`src/rtl/uart_pkg.sv`:
```
// Shared UART definitions: frame state encoding, parity and stop-bit constants.
// Shared by the transmitter and the future receiver.
package uart_pkg;

  typedef enum logic [2:0] {
    StIdle,
    StStart,
    StData,
    StParity,
    StStop
  } uart_state_e;

  localparam logic ParityEven = 1'b0;
  localparam logic ParityOdd  = 1'b1;

  localparam logic StopOne = 1'b0;
  localparam logic StopTwo = 1'b1;

  // Narrower words are zero-extended by the caller, which leaves the XOR unchanged.
  function automatic logic parity_bit(input logic [8:0] data, input logic odd);
    return (^data) ^ odd;
  endfunction

endpackage

```
`src/rtl/uart_tx_serialiser_if.sv`:
```
// Upstream word handshake for the UART transmitter, with per-word frame settings.
// Parity settings exist only when UART_TX_PARITY_EN is defined.
interface uart_tx_serialiser_if #(
  parameter int unsigned W_DATA = 8
);

  logic              s_valid;
  logic [W_DATA-1:0] s_data;
  logic              s_ready;
  logic              two_stop;
`ifdef UART_TX_PARITY_EN
  logic              parity_en;
  logic              parity_odd;
`endif

`ifdef UART_TX_PARITY_EN
  modport master (
    output s_valid, s_data, two_stop, parity_en, parity_odd,
    input  s_ready
  );

  modport slave (
    input  s_valid, s_data, two_stop, parity_en, parity_odd,
    output s_ready
  );
`else
  modport master (
    output s_valid, s_data, two_stop,
    input  s_ready
  );

  modport slave (
    input  s_valid, s_data, two_stop,
    output s_ready
  );
`endif

endinterface

```
`src/rtl/uart_bit_timer.sv`:
```
// Counts tick strobes within one bit period; bit_done marks the OVERSAMPLE-th tick.
module uart_bit_timer #(
  parameter int unsigned OVERSAMPLE = 16
) (
  input  logic clk,
  input  logic rst_n,
  input  logic clr,
  input  logic tick,
  output logic bit_done
);

  localparam int unsigned W_CNT = $clog2(OVERSAMPLE);
  localparam logic [W_CNT-1:0] LastTick = W_CNT'(OVERSAMPLE - 1);

  logic [W_CNT-1:0] cnt_q;

  // clr wins over tick so a tick coinciding with word acceptance is not counted.
  assign bit_done = tick && !clr && (cnt_q == LastTick);

  always_ff @(posedge clk or negedge rst_n) begin
    if (!rst_n) begin
      cnt_q <= '0;
    end else if (clr) begin
      cnt_q <= '0;
    end else if (tick) begin
      cnt_q <= bit_done ? '0 : cnt_q + 1'b1;
    end
  end

endmodule

```
`src/rtl/uart_tx_serialiser.sv`:
```
// UART transmitter: start bit, W_DATA bits LSB-first, optional parity, one or two stop bits.
// Define UART_TX_PARITY_EN to add the parity bit and its per-word settings.
module uart_tx_serialiser
  import uart_pkg::*;
#(
  parameter int unsigned W_DATA     = 8,
  parameter int unsigned OVERSAMPLE = 16
) (
  input  logic                clk,
  input  logic                rst_n,
  input  logic                en,
  input  logic                tick,
  uart_tx_serialiser_if.slave s_if,
  output logic                tx,
  output logic                busy
);

  localparam int unsigned W_BCNT = $clog2(W_DATA);
  localparam logic [W_BCNT-1:0] LastBit = W_BCNT'(W_DATA - 1);

  uart_state_e       state_q;
  logic [W_DATA-1:0] shift_q;
  logic [W_BCNT-1:0] bit_cnt_q;
  logic              two_stop_q;
  logic              stop_cnt_q;
`ifdef UART_TX_PARITY_EN
  logic              parity_en_q;
  logic              parity_q;
`endif

  logic xfer;
  logic timer_clr;
  logic bit_done;

  assign s_if.s_ready = en && (state_q == StIdle);
  assign xfer         = s_if.s_valid && s_if.s_ready;
  assign timer_clr    = !en || (state_q == StIdle);

  uart_bit_timer #(
    .OVERSAMPLE(OVERSAMPLE)
  ) u_bit_timer (
    .clk     (clk),
    .rst_n   (rst_n),
    .clr     (timer_clr),
    .tick    (tick),
    .bit_done(bit_done)
  );

  always_ff @(posedge clk or negedge rst_n) begin
    if (!rst_n) begin
      state_q     <= StIdle;
      tx          <= 1'b1;
      busy        <= 1'b0;
      shift_q     <= '0;
      bit_cnt_q   <= '0;
      two_stop_q  <= StopOne;
      stop_cnt_q  <= 1'b0;
`ifdef UART_TX_PARITY_EN
      parity_en_q <= 1'b0;
      parity_q    <= 1'b0;
`endif
    end else if (!en) begin
      // Abort: drop the latched word and park the line idle.
      state_q     <= StIdle;
      tx          <= 1'b1;
      busy        <= 1'b0;
      shift_q     <= '0;
      bit_cnt_q   <= '0;
      stop_cnt_q  <= 1'b0;
    end else begin
      unique case (state_q)
        StIdle: begin
          if (xfer) begin
            state_q     <= StStart;
            tx          <= 1'b0;
            busy        <= 1'b1;
            shift_q     <= s_if.s_data;
            bit_cnt_q   <= '0;
            stop_cnt_q  <= 1'b0;
            two_stop_q  <= s_if.two_stop;
`ifdef UART_TX_PARITY_EN
            parity_en_q <= s_if.parity_en;
            parity_q    <= parity_bit(9'(s_if.s_data), s_if.parity_odd);
`endif
          end
        end
        StStart: begin
          if (bit_done) begin
            state_q <= StData;
            tx      <= shift_q[0];
          end
        end
        StData: begin
          if (bit_done) begin
            shift_q <= shift_q >> 1;
            if (bit_cnt_q == LastBit) begin
              bit_cnt_q <= '0;
`ifdef UART_TX_PARITY_EN
              if (parity_en_q) begin
                state_q <= StParity;
                tx      <= parity_q;
              end else begin
                state_q <= StStop;
                tx      <= 1'b1;
              end
`else
              state_q <= StStop;
              tx      <= 1'b1;
`endif
            end else begin
              bit_cnt_q <= bit_cnt_q + 1'b1;
              tx        <= shift_q[1];
            end
          end
        end
`ifdef UART_TX_PARITY_EN
        StParity: begin
          if (bit_done) begin
            state_q <= StStop;
            tx      <= 1'b1;
          end
        end
`endif
        StStop: begin
          if (bit_done) begin
            if (two_stop_q && !stop_cnt_q) begin
              stop_cnt_q <= 1'b1;
            end else begin
              state_q    <= StIdle;
              busy       <= 1'b0;
              stop_cnt_q <= 1'b0;
            end
          end
        end
        default: begin
          state_q <= StIdle;
          tx      <= 1'b1;
          busy    <= 1'b0;
        end
      endcase
    end
  end

endmodule
```
`src/flat_wrapper.sv`:
```
// flat-port wrapper written by rule: the top's interface ports become plain ports
module uart_tx_serialiser_flat import uart_pkg::*;
#(
  parameter int unsigned W_DATA     = 8,
  parameter int unsigned OVERSAMPLE = 16
)
  (clk, rst_n, en, tick, tx, busy, s_if_s_valid, s_if_s_data, s_if_two_stop, s_if_s_ready);
  uart_tx_serialiser_if #(.W_DATA(W_DATA)) s_if_i ();
  input  logic clk;
  input  logic rst_n;
  input  logic en;
  input  logic tick;
  output logic tx;
  output logic busy;
  input wire logic [$bits(s_if_i.s_valid)-1:0] s_if_s_valid;
  input wire logic [$bits(s_if_i.s_data)-1:0] s_if_s_data;
  input wire logic [$bits(s_if_i.two_stop)-1:0] s_if_two_stop;
  output wire logic [$bits(s_if_i.s_ready)-1:0] s_if_s_ready;
  assign s_if_i.s_valid = s_if_s_valid;
  assign s_if_i.s_data = s_if_s_data;
  assign s_if_i.two_stop = s_if_two_stop;
  assign s_if_s_ready = s_if_i.s_ready;
  uart_tx_serialiser #(.W_DATA(W_DATA), .OVERSAMPLE(OVERSAMPLE)) u_core (.clk(clk), .rst_n(rst_n), .en(en), .tick(tick), .s_if(s_if_i), .tx(tx), .busy(busy));
endmodule
```
`config.mk`:
```
export PLATFORM = ihp-sg13g2
export DESIGN_NAME = uart_tx_serialiser_flat
export DESIGN_NICKNAME = d
export VERILOG_FILES = /design/src/rtl/uart_pkg.sv /design/src/rtl/uart_tx_serialiser_if.sv /design/src/rtl/uart_bit_timer.sv /design/src/rtl/uart_tx_serialiser.sv /design/src/flat_wrapper.sv
export SDC_FILE = /design/constraint.sdc
export NUM_CORES = 1
export LEC_CHECK = 0
export BUFFER_PORTS_ARGS = -buffer_cell sg13g2_buf_2
export CORE_MARGIN = 24
export CORE_UTILIZATION = 30
export CTS_CLUSTER_SIZE = 8
export DETAILED_ROUTE_END_ITERATION = 10
export GPL_TIMING_DRIVEN = 0
export SYNTH_ARGS = -nofsm -noshare
export SYNTH_HDL_FRONTEND = slang
export SYNTH_SLANG_ARGS = --single-unit
export TNS_END_PERCENT = 1
```
`constraint.sdc`:
```
create_clock -name clk -period 1.29 [get_ports clk]
set_input_delay 0.129 -clock clk [delete_from_list [all_inputs] [get_ports clk]]
set_output_delay 0.129 -clock clk [all_outputs]
set_load 0.005 [all_outputs]
```
==> results.cfg <==
[timing]
final-hold-violation-count = 0
post-route-worst-setup-slack_ps = 100.7
rsz0062_at_grt = no
fin_crit_sh_pct = 92.19
drv_fanout = 0
finalMaxSlewViolations = 0
setup_viol_count_final = 0
maxSlewHeadroom_pct = 89.69
finClkSkew_ps = 4.702
tightest_slew_ps = 258.5
finalCriticalPeriod_ps = 1189
max_freq_mhz = 840.9
finalSetupTns_ps = 0

[critical_path]
rr_worst_depth = 7
r2r-start = u_core.u_bit_timer.cnt_q[3]
cp_max_fo = 8
crit_required_ps = 1360
crit_type = register to register
ff2ff_setup_slack_ps = 100
r2r-end = u_core.shift_q[3]
crit_path_end_kind = register
arrival_ps = 1260
critPathLaunchType = register

[synth]
ys_seq_elements = 22
yosys.area.top_type_share_pct = 46.41
synth_fp_nets = 155
synth-seq-area-share_pct = 46.41
synth_area_leader_cell = dfrbpq_1
syn-instance-count = 141
yosys-top-cells-area = dfrbpq_1 (46%), nand2_1 (6.6%), a221oi_1 (5.0%), a21o_1 (4.9%), o21ai_1 (3.9%)
netlist_area_mm2 = 0.002322
syn_area_per_cell_um2 = 16.47
synth_warnings = 1
synth_flop_cell = dfrbpq_1
yosysUniqueCellTypes = 29

[finish]
layout.cells.most_common = buf_2
final_cell_mix = buf_2 (24), dfrbpq_1 (22), nand2_1 (21)
final_nets = 191
fill_cells = 487
diodes = 0
drive_gt1_share_pct = 23.16
area_growth_pct = 14.61

[floorplanning]
nWellTaps = 0
dieHeight_um = 136.0
initial_core_util_pct = 31.79
die_w_um = 136.0
core_area_mm2 = 0.007305
die-area_mm2 = 0.01849
row_count = 22
io_pins = 17

[power]
p_leak_nw = 300.0
vdd_drop_max_mv = 6.190
power_density_mw_per_mm2 = 515.8

[detailed_routing]
initialDrtViolationCount = 37
avgViaCountPerCell = 6.249
wl_metal3_um = 1960
wl_metal2_um = 2295
route.detailed.drc = 0
vias = 1106
antenna_left = 0
drtPass1Iterations = 4
wirelength_um = 4332
wl_metal4_um = 76
avgRoutedWirePerCell_um = 24.47

[clock_tree]
cts_buffers = 5
insertion_delay_ps = 190
clk_path_buf_depth = 2
clkSlewWorstSetupHoldPaths_ps = 40
root_buffer = buf_4
cts_max_level = 2
cts_tree = built
cts.sinks = 22

[place]
port_buffers = 16
hpwlAfterDp_um = 3311
preCtsSetupSlack_ps = 76.99
globalplace.congestion = 0.4418

[job]
cap_violations = 0

[global_route]
antenna_found_initial = 0
grt_max_degree = 9
grt_overflow = 0
grt_pass1_wl_um = 7005
track_usage_pct = 3.429
grt_pass1_vias = 1173

[outcome]
status = finished clean

[hold_path]
holdPathEnd = u_core.two_stop_q
hp-start = s_if_two_stop
hold_path_depth = 2
hold_class = input port to register
==> logic make-up after synthesis <==
group,synth area share (%)
AOI/OAI and AO/OA,17.81
xor gates and xnor gates,3.125
buffers and inverters,7.500
DFF,46.41
muxes,2.344
and+or+nand+nor,22.81
==> stage by stage <==
| step | hold slack (ps) | power, mW | instance area (µm²) | util, % | instances |
|---|---|---|---|---|---|
| after global routing | 123.6 | 1.426 | 2662 | 36.44 | 177 |
| after detailed placement | 289.4 | 1.087 | 2555 | 34.97 | 169 |
| after CTS | 121.0 | 1.383 | 2647 | 36.24 | 177 |
| after floorplan | 226.0 | 1.034 | 2322 | - | 141 |
| final | 131.0 | 1.373 | 2662 | 36.44 | 177 |
| after global placement | 292.7 | 1.081 | 2468 | 33.78 | 157 |
==> worst max path at each step <==
stage                              to                         from  depth (start not counted)
floorplan                   u_core.tx  u_core.u_bit_timer.cnt_q[0]                          5
global placement            u_core.tx                         tick                          6
detailed placement  u_core.shift_q[6]            u_core.state_q[1]                          8
CTS                      s_if_s_ready            u_core.state_q[1]                          6
global route        u_core.shift_q[6]  u_core.u_bit_timer.cnt_q[3]                          7
finish              u_core.shift_q[3]  u_core.u_bit_timer.cnt_q[3]                          7
==> critical path, cell delays in order (launching register included) <==
cell	delay, ps
dfrbpq_1	200
buf_8	80
buf_1	160
nand3_1	120
buf_4	100
buf_1	150
a221oi_1	180
a21o_1	100
==> state kept, by name, summed over array words and instances, names as in the netlist <==
register / cells
u_core.bit_cnt_q: 3
u_core.busy: 1
u_core.shift_q: 8
u_core.state_q: 3
u_core.stop_cnt_q: 1
u_core.two_stop_q: 1
u_core.tx: 1
u_core.u_bit_timer.cnt_q: 4
==> report_power, final <==
part	internal [mW]	switching [mW]
Clock	0.147	0.148
Combinational	0.0532	0.0589
Sequential	0.955	0.0103
Total	1.16	0.217
==> routing by layer <==
metal	up-vias	share of wire [%]	GRT usage (%)
Metal3	10	45	5.362
Metal2	507	53	8.741
Metal4	0	1.8	0
Metal1	589	-	-
Metal5	-	0	0
==> repair_timing <==
action | in CTS | in global routing
gates resized for setup | 1 | 6
setup endpoints to repair | 1 | 7
hold buffers | 0 | 0
pin swaps | 1 | 0
setup buffers | 1 | 0
==> layout make-up <==
type | instances | area, µm² | share of cell area, %
flip-flops and latches | 22 | 1078 | 40.49
multi-input cells | 104 | 1071 | 40.22
repair buffers | 29 | 255.8 | 9.611
plain buffers | 9 | 141.5 | 5.317
clock buffers | 5 | 72.58 | 2.727
inverters | 6 | 32.66 | 1.227
clock inverters | 2 | 10.89 | 0.4090
==> synthesized netlist by cell type (3+ instances only) <==
cell / number
o21ai_1: 10
nand4_1: 5
xnor2_1: 3
or2_1: 3
a21oi_1: 5
a22oi_1: 3
nand2_1: 21
a21o_1: 9
dfrbpq_1: 22
a221oi_1: 8
nor2_1: 9
nand2b_1: 4
inv_1: 6
mux2_1: 3
nand3_1: 6
buf_2: 3
buf_8: 3
buf_4: 3
No activity file was read; power rests on OpenSTA's default activity.
